<file path="src/rtl/match_controller.sv">
// rtl/match_controller.sv - foosball match sequencer: serve/play/goal/over, scores and ball-speed select
// Every output is registered; speed_sel bypasses to ball_speed only until the first clock after reset.
module match_controller #(
   parameter int WIN_SCORE     = 7,
   parameter int SERVE_FRAMES  = 60,
   parameter int GOAL_FRAMES   = 120,
   parameter int HITS_PER_STEP = 4
) (
   input  logic       clk,
   input  logic       reset,
   input  logic       start_game,
   input  logic       frame_tick,
   input  logic       goal_p1,
   input  logic       goal_p2,
   input  logic       paddle_hit,
   input  logic [1:0] ball_speed,
   output logic       ball_reset,
   output logic       ball_enable,
   output logic       serve_dir,
   output logic [1:0] speed_sel,
   output logic [3:0] score1,
   output logic [3:0] score2,
   output logic       game_over,
   output logic [1:0] winner,
   output logic [2:0] state_o
);

   typedef enum logic [2:0] {
      IDLE  = 3'd0,
      SERVE = 3'd1,
      PLAY  = 3'd2,
      GOAL  = 3'd3,
      OVER  = 3'd4
   } state_t;

   localparam int FMAX = (SERVE_FRAMES > GOAL_FRAMES) ? SERVE_FRAMES : GOAL_FRAMES;
   localparam int FW   = $clog2(FMAX + 1);
   localparam int HW   = (HITS_PER_STEP > 1) ? $clog2(HITS_PER_STEP) : 1;
   localparam logic [FW-1:0] SERVE_LAST = FW'(SERVE_FRAMES - 1);
   localparam logic [FW-1:0] GOAL_LAST  = FW'(GOAL_FRAMES - 1);
   localparam logic [HW-1:0] HIT_LAST   = HW'(HITS_PER_STEP - 1);
   localparam logic [3:0]    WIN        = 4'(WIN_SCORE);

   logic start_meta, start_sync, start_prev, start_pulse;

   state_t        state, state_nxt;
   logic [FW-1:0] frame_cnt, frame_nxt;
   logic [HW-1:0] hit_cnt, hit_nxt;
   logic [1:0]    boost, boost_nxt;
   logic [3:0]    s1_nxt, s2_nxt;
   logic          dir_nxt;
   logic [1:0]    win_nxt;
   logic [2:0]    speed_sum;
   logic [1:0]    speed_nxt, speed_r;
   logic          running;

   // Two-flop synchronizer, then a registered rising-edge detect
   always_ff @(posedge clk or negedge reset) begin
      if (!reset) begin
         start_meta  <= 1'b0;
         start_sync  <= 1'b0;
         start_prev  <= 1'b0;
         start_pulse <= 1'b0;
      end else begin
         start_meta  <= start_game;
         start_sync  <= start_meta;
         start_prev  <= start_sync;
         start_pulse <= start_sync & ~start_prev;
      end
   end

   always_comb begin
      state_nxt = state;
      frame_nxt = frame_cnt;
      hit_nxt   = hit_cnt;
      boost_nxt = boost;
      s1_nxt    = score1;
      s2_nxt    = score2;
      dir_nxt   = serve_dir;
      win_nxt   = winner;
      case (state)
         IDLE: if (start_pulse) state_nxt = SERVE;
         SERVE: if (frame_tick) begin
            if (frame_cnt == SERVE_LAST) state_nxt = PLAY;
            else                         frame_nxt = frame_cnt + 1'b1;
         end
         PLAY: begin
            if (goal_p1 && !goal_p2) begin
               s1_nxt  = score1 + 4'd1;
               dir_nxt = 1'b1;
               if (s1_nxt == WIN) begin
                  state_nxt = OVER;
                  win_nxt   = 2'b01;
               end else begin
                  state_nxt = GOAL;
                  hit_nxt   = '0;
                  boost_nxt = 2'd0;
               end
            end else if (goal_p2 && !goal_p1) begin
               s2_nxt  = score2 + 4'd1;
               dir_nxt = 1'b0;
               if (s2_nxt == WIN) begin
                  state_nxt = OVER;
                  win_nxt   = 2'b10;
               end else begin
                  state_nxt = GOAL;
                  hit_nxt   = '0;
                  boost_nxt = 2'd0;
               end
            end else if (paddle_hit && !goal_p1 && !goal_p2) begin
               if (hit_cnt == HIT_LAST) begin
                  hit_nxt = '0;
                  if (boost != 2'd3) boost_nxt = boost + 2'd1;
               end else begin
                  hit_nxt = hit_cnt + 1'b1;
               end
            end
         end
         GOAL: if (frame_tick) begin
            if (frame_cnt == GOAL_LAST) state_nxt = SERVE;
            else                        frame_nxt = frame_cnt + 1'b1;
         end
         OVER: if (start_pulse) begin
            state_nxt = SERVE;
            s1_nxt    = 4'd0;
            s2_nxt    = 4'd0;
            win_nxt   = 2'b00;
            dir_nxt   = 1'b0;
         end
         default: state_nxt = IDLE;
      endcase
      if (state_nxt != state) frame_nxt = '0;
      speed_sum = {1'b0, ball_speed} + {1'b0, boost_nxt};
      speed_nxt = (speed_sum > 3'd3) ? 2'd3 : speed_sum[1:0];
   end

   always_ff @(posedge clk or negedge reset) begin
      if (!reset) begin
         state       <= IDLE;
         frame_cnt   <= '0;
         hit_cnt     <= '0;
         boost       <= 2'd0;
         score1      <= 4'd0;
         score2      <= 4'd0;
         serve_dir   <= 1'b0;
         winner      <= 2'b00;
         game_over   <= 1'b0;
         ball_reset  <= 1'b1;
         ball_enable <= 1'b0;
         speed_r     <= 2'd0;
         running     <= 1'b0;
      end else begin
         state       <= state_nxt;
         frame_cnt   <= frame_nxt;
         hit_cnt     <= hit_nxt;
         boost       <= boost_nxt;
         score1      <= s1_nxt;
         score2      <= s2_nxt;
         serve_dir   <= dir_nxt;
         winner      <= win_nxt;
         game_over   <= (state_nxt == OVER);
         ball_reset  <= (state_nxt != PLAY);
         ball_enable <= (state_nxt == PLAY);
         speed_r     <= speed_nxt;
         running     <= 1'b1;
      end
   end

   // Until the first post-reset clock the base switch is shown directly (boost is zero then)
   assign speed_sel = running ? speed_r : ball_speed;
   assign state_o   = state;

endmodule

</file>
<file path="config.mk">
export PLATFORM = ihp-sg13g2
export DESIGN_NAME = match_controller
export DESIGN_NICKNAME = d
export VERILOG_FILES = /design/src/rtl/match_controller.sv
export SDC_FILE = /design/constraint.sdc
export NUM_CORES = 1
export LEC_CHECK = 0
export BUFFER_PORTS_ARGS = -buffer_cell sg13g2_buf_2
export CAP_MARGIN = 20
export CORE_MARGIN = 20
export CORE_UTILIZATION = 49
export CTS_CLUSTER_SIZE = 8
export DETAILED_ROUTE_END_ITERATION = 6
export MAX_ROUTING_LAYER = Metal4
export PLACE_DENSITY = 0.72
export SLEW_MARGIN = 10
export SYNTH_ARGS = -nofsm -noshare
export SYNTH_HDL_FRONTEND = slang
export SYNTH_SLANG_ARGS = --single-unit
</file>
<file path="constraint.sdc">
create_clock -name clk -period 1.7 [get_ports clk]
set_input_delay 0.085 -clock clk [delete_from_list [all_inputs] [get_ports clk]]
set_output_delay 0.085 -clock clk [all_outputs]
set_load 0.02 [all_outputs]
</file>
<file path="ihp-sg13g2_excerpts/config.mk">
# Excerpt of ihp-sg13g2/config.mk
# The design's config.mk overrides what is set with ?=.
export DONT_USE_CELLS += \
sg13g2_lgcp_1 \
sg13g2_sighold \
sg13g2_slgcp_1 \
sg13g2_dfrbp_2
export CORE_MARGIN ?= 17.5
export PLACE_DENSITY ?= 0.65
export MIN_ROUTING_LAYER    ?= Metal2
export MAX_ROUTING_LAYER    ?= Metal5
</file>
<file path="ihp-sg13g2_excerpts/tech.lef">
# Excerpt of ihp-sg13g2/lef/sg13g2_tech.lef
LAYER Metal2
  TYPE ROUTING ;
  DIRECTION VERTICAL ;
  PITCH 0.48 ;
  WIDTH 0.20 ;
END Metal2
LAYER Metal3
  TYPE ROUTING ;
  DIRECTION HORIZONTAL ;
  PITCH 0.42 ;
  WIDTH 0.20 ;
END Metal3
LAYER Metal4
  TYPE ROUTING ;
  DIRECTION VERTICAL ;
  PITCH 0.48 ;
  WIDTH 0.20 ;
END Metal4
LAYER Metal5
  TYPE ROUTING ;
  DIRECTION HORIZONTAL ;
  PITCH 0.42 ;
  WIDTH 0.20 ;
END Metal5
# Excerpt of ihp-sg13g2/lef/sg13g2_stdcell.lef
SITE CoreSite
  CLASS CORE ;
  SIZE 0.48 BY 3.78 ;
END CoreSite
</file>
<file path="ihp-sg13g2_excerpts/setRC.tcl">
# Excerpt of ihp-sg13g2/setRC.tcl
# kohm/um and pF/um, for estimates until the routed wires are extracted.
set_layer_rc -layer Metal2 -resistance 2.53519E-03 -capacitance 1.69121E-04
set_layer_rc -layer Metal3 -resistance 1.54329E-03 -capacitance 1.82832E-04
set_layer_rc -layer Metal4 -resistance 6.31424E-04 -capacitance 1.66454E-04
set_layer_rc -layer Metal5 -resistance 6.84051E-04 -capacitance 8.57431E-05
set_wire_rc -signal -resistance 2.07259E-03 -capacitance 1.73072E-04
set_wire_rc -clock -resistance 2.48603E-03 -capacitance 1.44812E-04
</file>
<file path="ihp-sg13g2_excerpts/cells.lib">
/* Excerpt of the cell library that the flow read, with its values unchanged. It holds, for a
   selection of cell families, the type with the most instances after synthesis (run 1). Some cells
   of the worst setup path after synthesis (run 1) are included. Delay tables are given for some
   arcs of that path, cut to the rows and columns near its slews and loads. The other tables are
   samples, cut to their first index points. Everything else is left out. */
/* ihp-sg13g2/lib/sg13g2_stdcell_typ_1p20V_25C.lib */
library (sg13g2_stdcell_typ_1p20V_25C) {
  delay_model : table_lookup;
  capacitive_load_unit (1,pf);
  leakage_power_unit : "1pW";
  time_unit : "1ns";
  voltage_unit : "1V";
  nom_temperature : 25;
  nom_voltage : 1.2;
  operating_conditions (sg13g2_stdcell_typ_1p20V_25C) {
    process : 1;
    temperature : 25;
    voltage : 1.2;
  }
  lu_table_template (TIMING_DELAY_7x7ds1) {
    variable_1 : input_net_transition;
    variable_2 : total_output_net_capacitance;
  }
  power_lut_template (passive_POWER_7x1ds1) {
    variable_1 : input_transition_time;
  }
  cell (sg13g2_a21oi_1) {
    area : 9.072;
    cell_leakage_power : 114.477;
    pin (Y) {
      direction : "output";
      function : "!((A1*A2)+B1)";
    }
    pin (A1) {
      direction : "input";
      capacitance : 0.00301392;
    }
    pin (A2) {
      direction : "input";
      capacitance : 0.00304949;
    }
    pin (B1) {
      direction : "input";
      capacitance : 0.00287829;
    }
  }
  cell (sg13g2_and2_2) {
    area : 10.8864;
    pin (X) {
      direction : "output";
      function : "(A*B)";
      timing () {
        related_pin : "B";
        timing_sense : positive_unate;
        timing_type : combinational;
        cell_rise (TIMING_DELAY_7x7ds1) {
          index_1 ("0.0186, 0.0966");
          index_2 ("0.001, 0.0468");
          values ( \
            "0.0863817, 0.164218", \
            "0.119986, 0.198528" \
          );
        }
      }
    }
    pin (A) {
      direction : "input";
      capacitance : 0.00253864;
    }
    pin (B) {
      direction : "input";
      capacitance : 0.00255322;
    }
  }
  cell (sg13g2_dfrbpq_1) {
    area : 48.9888;
    cell_leakage_power : 510.516;
    pin (Q) {
      direction : "output";
      function : "IQ";
      timing () {
        related_pin : "CLK";
        timing_sense : non_unate;
        timing_type : rising_edge;
        cell_rise (TIMING_DELAY_7x7ds1) {
          index_1 ("0.0186, 0.0966, 0.174");
          index_2 ("0.001, 0.0234");
          values ( \
            "0.156312, 0.221556", \
            "0.193883, 0.259702", \
            "0.219552, 0.28525" \
          );
        }
      }
    }
    pin (CLK) {
      direction : "input";
      capacitance : 0.00276968;
      internal_power () {
        rise_power (passive_POWER_7x1ds1) {
          index_1 ("0.0186, 0.0966");
          values ( \
            "0.0110468, 0.0106605" \
          );
        }
      }
    }
    pin (D) {
      direction : "input";
      capacitance : 0.00141962;
    }
    pin (RESET_B) {
      direction : "input";
      capacitance : 0.00508666;
    }
    ff (IQ,IQN) {
      clear : "RESET_B'";
      clocked_on : "CLK";
      next_state : "D";
    }
  }
  cell (sg13g2_nand2_1) {
    area : 7.2576;
    cell_leakage_power : 81.2456;
    pin (Y) {
      direction : "output";
      function : "!(A*B)";
    }
    pin (A) {
      direction : "input";
      capacitance : 0.00288593;
    }
    pin (B) {
      direction : "input";
      capacitance : 0.00297812;
    }
  }
  cell (sg13g2_nand4_1) {
    area : 10.8864;
    pin (Y) {
      direction : "output";
      function : "!(A*B*C*D)";
      timing () {
        related_pin : "D";
        timing_sense : negative_unate;
        timing_type : combinational;
        cell_fall (TIMING_DELAY_7x7ds1) {
          index_1 ("0.0186, 0.0966, 0.174");
          index_2 ("0.001, 0.0234");
          values ( \
            "0.0829563, 0.26089", \
            "0.108794, 0.289985", \
            "0.1265, 0.313436" \
          );
        }
      }
    }
    pin (A) {
      direction : "input";
      capacitance : 0.00287103;
    }
    pin (B) {
      direction : "input";
      capacitance : 0.00301034;
    }
    pin (C) {
      direction : "input";
      capacitance : 0.00302907;
    }
    pin (D) {
      direction : "input";
      capacitance : 0.00299934;
    }
  }
  cell (sg13g2_o21ai_1) {
    area : 9.072;
    cell_leakage_power : 126.64;
    pin (Y) {
      direction : "output";
      function : "!((A1+A2)*B1)";
      timing () {
        related_pin : "A1";
        timing_sense : negative_unate;
        timing_type : combinational;
        cell_fall (TIMING_DELAY_7x7ds1) {
          index_1 ("0.0186, 0.0966");
          index_2 ("0.001, 0.0234, 0.039");
          values ( \
            "0.0463427, 0.141384, 0.206096", \
            "0.0732122, 0.176555, 0.241735" \
          );
        }
      }
    }
    pin (A1) {
      direction : "input";
      capacitance : 0.00337155;
    }
    pin (A2) {
      direction : "input";
      capacitance : 0.0033406;
    }
    pin (B1) {
      direction : "input";
      capacitance : 0.00320963;
    }
  }
}
</file>
# [Cells and area after synthesis (run 1), for the excerpt's cell types]
[synth_cells_by_type] lib_cell="dfrbpq_1" n=34 area_um2=1665.6
[synth_cells_by_type] lib_cell="o21ai_1" n=30 area_um2=272.2
[synth_cells_by_type] lib_cell="a21oi_1" n=18 area_um2=163.3
[synth_cells_by_type] lib_cell="nand2_1" n=17 area_um2=123.4
[synth_cells_by_type] lib_cell="nand4_1" n=4 area_um2=43.5
[synth_cells_by_type] lib_cell="and2_2" n=1 area_um2=10.9
[synth_cells_by_type] lib_cell="types not in the excerpt (28)" n=103 area_um2=1035.9
[synth_cells_by_type] lib_cell="total" n=207 area_um2=3314.8

# [Worst setup path after synthesis (run 1), arc by arc]
# Ideal clock, no wire load.
[synth_launch] kind="register -> register" launch_clock_arrival_ns=0.0000
[synth_path_arcs] lib_cell="dfrbpq_1" arc="CLK -> Q" edge_in_out="rise -> rise" input_slew_ns=0.0000 fanout=5 output_load_pF=0.0174 cell_delay_ns=0.1949 t_out_ns=0.1949
[synth_path_arcs] lib_cell="and2_2" arc="B -> X" edge_in_out="rise -> rise" input_slew_ns=0.0800 fanout=5 output_load_pF=0.0158 cell_delay_ns=0.1381 t_out_ns=0.3330
[synth_path_arcs] lib_cell="nand4_1" arc="D -> Y" edge_in_out="rise -> fall" input_slew_ns=0.0513 fanout=5 output_load_pF=0.0178 cell_delay_ns=0.2283 t_out_ns=0.5613
[synth_path_arcs] lib_cell="nor3_2" arc="B -> Y" edge_in_out="fall -> rise" input_slew_ns=0.2279 fanout=1 output_load_pF=0.0035 cell_delay_ns=0.1228 t_out_ns=0.6842
[synth_path_arcs] lib_cell="o21ai_1" arc="A2 -> Y" edge_in_out="rise -> fall" input_slew_ns=0.0835 fanout=1 output_load_pF=0.0032 cell_delay_ns=0.0687 t_out_ns=0.7528
[synth_path_arcs] lib_cell="o21ai_1" arc="A2 -> Y" edge_in_out="fall -> rise" input_slew_ns=0.0613 fanout=1 output_load_pF=0.0039 cell_delay_ns=0.0952 t_out_ns=0.8480
[synth_path_arcs] lib_cell="buf_4" arc="A -> X" edge_in_out="rise -> rise" input_slew_ns=0.0805 fanout=7 output_load_pF=0.0242 cell_delay_ns=0.1232 t_out_ns=0.9711
[synth_path_arcs] lib_cell="o21ai_1" arc="A1 -> Y" edge_in_out="rise -> fall" input_slew_ns=0.0434 fanout=1 output_load_pF=0.0014 cell_delay_ns=0.0568 t_out_ns=1.0279
[synth_capture] arrival_ns=1.0279 required_time_ns=1.5780 slack_ns=0.5501

==> results_dict.tcl, run 1 <==
set metrics [dict create \
    finalMaxSlewViolations 0 \
    clockBufferDepth 2 \
    combPwrFrac 0.182 \
    skew_ns 0.00639 \
    die_w_um 122 \
    grt_max_degree 9 \
    status "finished, final reports clean" \
    cp_max_fo 7 \
    dieArea_sq_um 14900 \
    period_minus_slack_ns 1.39 \
    critPathCaptureType "flip-flop" \
    crit_type "flip-flop to flip-flop" \
    preCtsSetupSlack_ns 0.313 \
    tightest_slew_ns 0.451 \
    period_share 0.821 \
    final_cells 256 \
    p_sw_uw 509 \
    drtIter0Drc 80 \
    drive_gt1_frac 0.172 \
    cp_data_required_time_ns 1.79 \
    r2r_start "frame_cnt[0]" \
    dr_total_vias 1558 \
    nFillCells 367 \
    n_antenna_cell 0 \
    ys.flop_type "dfrbpq_1" \
    avgSynthCellArea_sq_um 16.0 \
    drtPass1Iterations 4 \
    cts_setup_buffers 0 \
    p_per_area_nw_per_um2 555 \
    syn_inst 207 \
    grt_pass1_wl_mm 8.85 \
    crit_path_start_kind "flip-flop" \
    synthMuxAreaShare 0.0164 \
    p_int_uw 1580 \
    p_sw_frac 0.244 \
    whs_ns 0.0366 \
    yosysSeqAreaShare 0.502 \
    final_cell_mix "dfrbpq_1, o21ai_1, buf_2, a21oi_1" \
    final.setup.worst_slack_ns 0.305 \
    viasPerCell 6.09 \
    setup_viol 0 \
    slew_headroom 0.820 \
    ioPinCount 28 \
    p_leak_uw 0.188 \
    rrSetupSlack_ns 0.31 \
    synth_comb_area_leader "simple AND/OR/NAND/NOR gates" \
    antenna_found_initial 0 \
    fin_nets 261 \
    drv_fanout 0 \
    cts_tree "built" \
    startpoint "frame_cnt[0]" \
    totalWireLength_mm 5.78 \
    yosysWarnings 1 \
    power_frac_seq 0.626 \
    ant_nets 0 \
    syn2layout_area_growth_pct 13.4 \
    dp_cells 240 \
    hold_viol 0 \
    critPathArrivalTime_ns 1.49 \
    dr_wl_metal4_um 241 \
    dp_hpwl_mm 4.39 \
    port_buffers 27 \
    holdCritPathClass "input pin to asynchronous set/reset pin" \
    post-route-util 0.577 \
    cts_made_buffers 9 \
    fmax_ghz 0.717 \
    num_tap_cells 0 \
    mostFrequentLayoutCell "dfrbpq_1" \
    ys_ff_latch 34 \
    vdd_ir_drop_max_v 0.00848 \
    fin_tns_setup_ns 0 \
    start_util 0.509 \
    grt_pass1_vias 1486 \
    synth_compound_area_frac 0.166 \
    wl_metal2_mm 3.10 \
    num_rows 21 \
    clk_latency_ns 0.22 \
    post-route-drc-count 0 \
    globalplace.congestion 0.579 \
    h-tree-depth 3 \
    grt-ovfl-total 0 \
    clockPowerShare 0.192 \
    top_layer_used "Metal4" \
    synth-xor-area-share 0.0307 \
    grtUsageTotal 0.0776 \
    die_y_um 122 \
    wl_metal3_mm 2.44 \
    cts-root-buf "buf_4" \
    rsz0062_at_grt "no" \
    cts_sinks 34 \
    syn_area_sq_um 3310 \
    core-area_sq_um 6520 \
    drt-wirelength-per-cell_um 22.6 \
    yosys.area_share.simple 0.253 \
    clk_pin_slew_ns 0.04 \
    synth_cell_types 34 \
    synth_nets 216 \
    drv_cap 0 \
]
==> worst paths after layout <==
kind	end	depth (start not counted)
max in group asynchronous	score1[2]	3
hold / removal	running	1
hold reg to reg	start_sync	0
min in group clk	speed_r[0]	3
setup reg to reg	frame_cnt[3]	6
setup / recovery	frame_cnt[3]	6
==> metal layers <==
layer	GRT usage	vias to the layer above
Metal2	0.141	672
Metal4	0	0
Metal1	-	841
Metal3	0.0889	45
Metal5	-	-
==> stage by stage <==
stage	area, sq um	total power, uW
2_1_floorplan	3310	1590
3_3_place_gp	3580	1680
3_5_place_dp	3580	1700
4_1_cts	3760	2100
5_1_grt	3760	2180
6_report	3760	2090
==> power by group through the flow <==
stage               clock network, uW  logic [uW]  registers, uW
floorplan                           0         276           1310
global placement                    0         368           1310
detailed placement                  0         378           1320
CTS                               411         381           1300
global route                      444         423           1320
finish                            401         380           1310
==> area by class of cell <==
cell class	instances	area [sq um]	share of cell area
sequential	34	1670	0.443
clock inverter	6	32.7	0.00869
tie	1	7.26	0.00193
clock buffer	9	131	0.0347
inverter	8	43.5	0.0116
timing repair buffer	38	334	0.0888
multi-input combinational	160	1550	0.411
==> worst max-delay path, stage by stage, from the launching register on <==
cell and delay, ns:
dfrbpq_1 0.23, and2_2 0.15, nand4_1 0.18, nor3_2 0.12, o21ai_1 0.07, o21ai_1 0.37, o21ai_1 0.14
==> flip-flops by register name, summed over array words and instances, names as in the netlist <==
| signal | cells |
|---|---|
| state_o | 2 |
| start_pulse | 1 |
| winner | 2 |
| serve_dir | 1 |
| hit_cnt | 2 |
| start_sync | 1 |
| score2 | 4 |
| frame_cnt | 7 |
| speed_r | 2 |
| running | 1 |
| boost | 2 |
| score1 | 4 |
| start_prev | 1 |
| ball_reset | 1 |
| start_meta | 1 |
| ball_enable | 1 |
| game_over | 1 |
==> synthesized netlist by cell type (2+ instances only) <==
master,n,area share
a21o_1,5,0.019
a21oi_1,18,0.049
a221oi_1,2,0.0088
a22oi_1,2,0.0065
and2_1,6,0.016
buf_1,2,0.0044
dfrbpq_1,34,0.50
inv_1,8,0.013
mux2_1,3,0.016
nand2_1,17,0.037
nand2b_1,10,0.027
nand3_1,9,0.025
nand4_1,4,0.013
nor2_1,17,0.037
nor2b_1,9,0.025
nor2b_2,2,0.0077
nor3_1,3,0.0082
nor4_1,5,0.016
o21ai_1,30,0.082
or2_1,2,0.0055
xnor2_1,2,0.0088
xor2_1,5,0.022
==> timing repair <==
| action | CTS | global route |
|---|---|---|
| gates resized for setup | 0 | 0 |
| endpoints found under the hold margin | 1 | 0 |
| hold buffers | 1 | 0 |
==> cell families after synthesis <==
| logic type | Yosys count |
|---|---|
| muxes | 3 |
| other | 1 |
| buffers and inverters | 12 |
| AOI/OAI and AO/OA | 57 |
| xor gates and xnor gates | 7 |
| DFF | 34 |
| and+or+nand+nor | 93 |
No activity file was read; power rests on OpenSTA's default activity.
==> run 2: changes to the inputs <==
Settings changed: PLACE_DENSITY 0.72 to 0.75.
Clock period 1.7 ns to 1.1 ns, I/O delays scaled along.
==> run 2 against run 1 <==
The run now ends with negative setup slack unresolved. Fmax rose by 26%. Clock skew is 0.0017 ns lower. Clock-buffer cell count up 1. Sequential power up 51%. Register-to-register slack lost 0.31 ns. Sequential share of layout area down 4.3 points. Largest power group unchanged.
==> results_dict.tcl, run 2 (synthesis gave the netlist of run 1 again) <==
set metrics [dict create \
    status "complete, but fails checks" \
    violations "negative setup slack" \
    clk_latency_ns 0.23 \
    n_antenna_cell 0 \
    p_int_uw 2530 \
    drive_gt1_frac 0.215 \
    holdCritPathClass "input pin to flip-flop" \
    grt-ovfl-total 0 \
    cp_max_fo 7 \
    rrSetupSlack_ns -0.005 \
    post-route-util 0.642 \
    port_buffers 27 \
    dieArea_sq_um 14900 \
    num_tap_cells 0 \
    rsz0062_at_grt "yes" \
    slew_headroom 0.911 \
    tightest_slew_ns 0.222 \
    clockPowerShare 0.186 \
    drv_fanout 0 \
    grt_pass1_vias 1653 \
    finalMaxSlewViolations 0 \
    period_minus_slack_ns 1.10 \
    clockBufferDepth 2 \
    fmax_ghz 0.905 \
    drtPass1Iterations 4 \
    period_share 1.00 \
    largest_reg_flops 7 \
    viasPerCell 5.43 \
    cts_sinks 34 \
    combPwrFrac 0.219 \
    min_path_cells 3 \
    h-tree-depth 3 \
    crit_path_start_kind "flip-flop" \
    start_util 0.509 \
    mostFrequentLayoutCell "buf_1" \
    hold_viol 0 \
    p_sw_frac 0.240 \
    nFillCells 360 \
    p_per_area_nw_per_um2 797 \
    die_y_um 122 \
    regMostFlops "frame_cnt" \
    grt_pass1_wl_mm 9.45 \
    ant_nets 0 \
    grtUsageTotal 0.0810 \
    core-area_sq_um 6520 \
    cp_data_required_time_ns 1.21 \
    cts_made_buffers 9 \
    drt-wirelength-per-cell_um 20.1 \
    critPathCaptureType "flip-flop" \
    globalplace.congestion 0.574 \
    dr_total_vias 1645 \
    final.setup.worst_slack_ns -0.00484 \
    r2r_cells 8 \
    drv_cap 0 \
    totalWireLength_mm 6.10 \
    die_w_um 122 \
    cts_tree "built" \
    top_regs "frame_cnt: 7 flops, score1: 4 flops, score2: 4 flops" \
    drtIter0Drc 58 \
    fin_tns_setup_ns -0.0146 \
    cts-root-buf "buf_4" \
    crit_type "flip-flop to flip-flop" \
    skew_ns 0.00467 \
    p_leak_uw 0.163 \
    final_cell_mix "buf_1, o21ai_1, buf_2, dfrbpq_1, nand2_1" \
    antenna_found_initial 0 \
    power_frac_seq 0.594 \
    p_total_uw 3330 \
    post-route-drc-count 0 \
    vdd_ir_drop_max_v 0.00951 \
    grt_max_degree 9 \
    dp_hpwl_mm 4.64 \
    syn2layout_area_growth_pct 26.3 \
    critPathArrivalTime_ns 1.21 \
    ioPinCount 28 \
    setup_viol 4 \
    num_rows 21 \
    clk_pin_slew_ns 0.04 \
    p_sw_uw 801 \
    fin_nets 307 \
]
==> run 2: cell count changes in the layout (fill, tap and decap cells not counted), moves of 2 or more <==
| cell | previous run | this run |
|---|---|---|
| nor2b_1 | 9 | 7 |
| a21oi_1 | 18 | 16 |
| dfrbpq_2 | 0 | 6 |
| nor2b_2 | 2 | 4 |
| a21oi_2 | 0 | 2 |
| nand2b_2 | 1 | 3 |
| dfrbpq_1 | 34 | 28 |
| buf_2 | 27 | 29 |
| nand2b_1 | 10 | 8 |
| buf_4 | 9 | 13 |
| buf_1 | 10 | 51 |
==> run 2: what timing repair did <==
item | CTS | global route
setup endpoints to repair | 2 | 15
pin swaps | 0 | 17
setup buffers | 2 | 8
hold buffers | 1 | 0
resized for setup | 1 | 11
hold endpoints to repair | 1 | 0
==> run 2: cell type report <==
| type | instances | area [sq um] | area share |
|---|---|---|---|
| clock buffer | 10 | 138 | 0.0329 |
| clock inverter | 6 | 32.7 | 0.00780 |
| inverter | 8 | 43.5 | 0.0104 |
| multi-input combinational | 160 | 1590 | 0.379 |
| sequential | 34 | 1680 | 0.401 |
| tie | 1 | 7.26 | 0.00173 |
| timing repair buffer | 84 | 700 | 0.167 |
==> run 2: path summary, 6_finish.rpt <==
path / to / start
max: frame_cnt[1] / frame_cnt[1]
min: speed_r[0] / ball_speed[1]
max reg2reg: frame_cnt[1] / frame_cnt[1]
min reg2reg: start_sync / start_meta
max in group asynchronous: start_sync / reset
min in group asynchronous: score2[1] / reset
==> run 2: worst max-delay path: stages (launching register included) <==
cell	delay, ns
dfrbpq_2	0.18
and2_2	0.10
nand4_1	0.12
buf_4	0.12
o21ai_1	0.10
a221oi_1	0.09
o21ai_1	0.06
buf_4	0.14
o21ai_1	0.07
==> run 2: power by group through the flow <==
stage | sequential, uW | combinational (uW) | clock (uW)
4_1_cts | 1980 | 717 | 640
2_1_floorplan | 2040 | 429 | 0
5_1_grt | 2000 | 813 | 689
3_5_place_dp | 2000 | 705 | 0
6_report | 1980 | 732 | 621
3_3_place_gp | 2000 | 687 | 0
==> run 2: per-layer routing <==
layer	global-route usage	wire, um	vias to the layer above
Metal5	-	0	-
Metal2	0.152	3470	697
Metal3	0.0886	2530	14
Metal1	-	-	934
Metal4	0	97	0
==> run 2: stage by stage <==
step	cells	area [sq um]	worst slack (ns)	hold slack [ns]
global placement	276	3870	0.0350	0.147
detailed placement	276	3870	-0.0240	0.147
floorplan	207	3320	-0.00935	0.0872
finish	303	4190	-0.00484	0.0214
global route	303	4190	-0.122	0.00688
CTS	295	4080	0.00306	0.00105
==> run 3: changes to the inputs <==
Settings changed: ABC_AREA set to 1.
==> run 3 against run 2 <==
The flow still finishes with violations (negative setup slack). Largest cell class unchanged. Cell area rose by 6.7%. Hold slack worse by 0.0089 ns. Utilization up 8.2 points. Clock skew increased by 0.0053 ns. Combinational power shrank 55%. Synthesized cell count rose by 8.2%. Clock power is 2% higher. Critical path type unchanged. Sequential cell count is the same. Setup slack lost 0.17 ns. Highest routed layer unchanged. Die area fell by 0.74%.
==> results_dict.tcl, run 3 <==
set metrics [dict create \
    critPathArrivalTime_ns 1.38 \
    top_regs "frame_cnt: 7 flops, score1: 4 flops, score2: 4 flops" \
    die_w_um 122 \
    nFillCells 305 \
    p_leak_uw 0.130 \
    dp_cells 309 \
    post-route-util 0.724 \
    h-tree-depth 3 \
    skew_ns 0.00997 \
    clockBufferDepth 2 \
    num_tap_cells 0 \
    vdd_ir_drop_max_v 0.0129 \
    totalWireLength_mm 6.67 \
    setup_viol 15 \
    grtUsageTotal 0.0861 \
    synth_top_area_share 0.508 \
    holdCritPathClass "input pin to flip-flop" \
    cts-root-buf "buf_4" \
    p_sw_uw 526 \
    slew_headroom 0.912 \
    ioPinCount 28 \
    post-route-drc-count 0 \
    largest_reg_flops 7 \
    clk_pin_slew_ns 0.05 \
    synth_common_cells "nand2_1, dfrbpq_1, inv_1" \
    power_frac_seq 0.651 \
    combPwrFrac 0.121 \
    finalMaxSlewViolations 0 \
    syn_area_sq_um 3280 \
    port_buffers 27 \
    avgSynthCellArea_sq_um 14.6 \
    violations "negative setup slack" \
    p_int_uw 2230 \
    synth_most_common_cell "nand2_1" \
    synth_nets 233 \
    syn_inst 224 \
    dieArea_sq_um 14800 \
    clockPowerShare 0.229 \
    crit_path_start_kind "flip-flop" \
    antenna_found_initial 0 \
    dp_hpwl_mm 4.70 \
    ys.flop_type "dfrbpq_1" \
    synthMuxAreaShare 0.0111 \
    cts_made_buffers 9 \
    ant_nets 0 \
    preCtsSetupSlack_ns -0.0889 \
    viasPerCell 5.29 \
    critPathCaptureType "flip-flop" \
    start_util 0.531 \
    mostFrequentLayoutCell "buf_1" \
    regMostFlops "frame_cnt" \
    synth-xor-area-share 0.0266 \
    dr_total_vias 1852 \
    syn2layout_area_growth_pct 36.2 \
    cts_sinks 34 \
    drive_gt1_frac 0.294 \
    final_cell_mix "buf_1, nand2_1, buf_2, inv_1, dfrbpq_1" \
    yosysWarnings 1 \
    status "complete, but fails checks" \
    grt_max_degree 9 \
    period_share 1.16 \
    fmax_ghz 0.784 \
    whs_ns 0.0125 \
    synth_top_area_cell "dfrbpq_1" \
    p_sw_frac 0.191 \
    synth_top_cells_by_area "dfrbpq_1, nand2_1, nor2_1, inv_1, nand3_1" \
    drv_fanout 0 \
    core-area_sq_um 6170 \
    grt_pass1_vias 1765 \
    final.setup.worst_slack_ns -0.176 \
    clk_latency_ns 0.23 \
    yosysSeqAreaShare 0.508 \
    final_cells 350 \
    yosys.area_share.simple 0.345 \
    period_minus_slack_ns 1.28 \
    drt-wirelength-per-cell_um 19.0 \
    drv_cap 0 \
    cts_tree "built" \
    cp_data_required_time_ns 1.21 \
    hold_viol 0 \
    num_rows 20 \
    globalplace.congestion 0.611 \
    synth_cell_types 26 \
    ys_ff_latch 34 \
    tightest_slew_ns 0.221 \
    rsz0062_at_grt "yes" \
    die_y_um 122 \
    n_antenna_cell 0 \
    cp_max_fo 7 \
    synth_comb_area_leader "simple AND/OR/NAND/NOR gates" \
    grt_pass1_wl_mm 9.94 \
    crit_type "flip-flop to flip-flop" \
    p_per_area_nw_per_um2 617 \
    synth_compound_area_frac 0.0515 \
    drtPass1Iterations 4 \
    drtIter0Drc 95 \
    grt-ovfl-total 0 \
    fin_nets 354 \
]
run 3: stage by stage:
| step | setup TNS [ns] | total power [uW] | instance area (sq um) |
|---|---|---|---|
| 2_1_floorplan | -0.00624 | 1970 | 3290 |
| 3_3_place_gp | -0.236 | 2090 | 3960 |
| 3_5_place_dp | -0.658 | 2100 | 3960 |
| 4_1_cts | -0.541 | 2740 | 4290 |
| 5_1_grt | -2.85 | 2860 | 4470 |
| 6_report | -1.28 | 2760 | 4470 |
run 3: power groups by stage:
stage	clock network [uW]	registers, uW	logic (uW)
detailed placement	0	1800	296
global route	702	1800	364
global placement	0	1800	285
finish	631	1790	332
floorplan	0	1810	160
CTS	645	1790	311
run 3: cell type report:
cell class | instances | area, sq um | share of cell area
sequential | 34 | 1690 | 0.378
clock buffer | 10 | 138 | 0.0309
inverter | 30 | 176 | 0.0394
clock inverter | 6 | 32.7 | 0.00731
multi-input combinational | 157 | 1540 | 0.345
timing repair buffer | 112 | 884 | 0.198
tie | 1 | 7.26 | 0.00162
run 3: worst paths after layout:
check / from / endpoint / slack, ns / depth (start not counted)
max: frame_cnt[0] / frame_cnt[2] / -0.18 / 10
min: ball_speed[0] / speed_r[1] / 0.01 / 3
max reg2reg: frame_cnt[0] / frame_cnt[2] / -0.18 / 10
min reg2reg: start_meta / start_sync / 0.20 / 0
max in group asynchronous: reset / boost[1] / 0.74 / 2
min in group asynchronous: reset / ball_enable / 0.16 / 2
run 3: routing by layer:
metal   up-vias  GRT usage  wire (um)
Metal5        -          -          0
Metal4        0          0        281
Metal3       58      0.105       2930
Metal2      798      0.147       3450
Metal1      996          -          -
run 3: cell families (layout without fill, tap and decap cells):
kind of cell	after synthesis	count (layout)
simple gates	131	131
mux	2	2
flops	34	34
xor+xnor	6	6
other cells	1	1
compound gates	18	18
buf+inv	32	158
run 3: what timing repair did:
item	CTS	global route
resized for setup	10	26
setup endpoints to repair	10	22
setup buffers	14	12
pin swaps	15	19
hold endpoints to repair	1	0
hold buffers	1	0
run 3: worst max-delay path: stages, from the launching register on:
cell and delay [ns]:
dfrbpq_2 0.20, nand2_2 0.05, nor2_2 0.08, nand3_1 0.15, nand2_1 0.06, nand3_1 0.14
nand2_2 0.06, nand2_2 0.05, nor2b_2 0.15, nand4_1 0.14, nand2_1 0.06
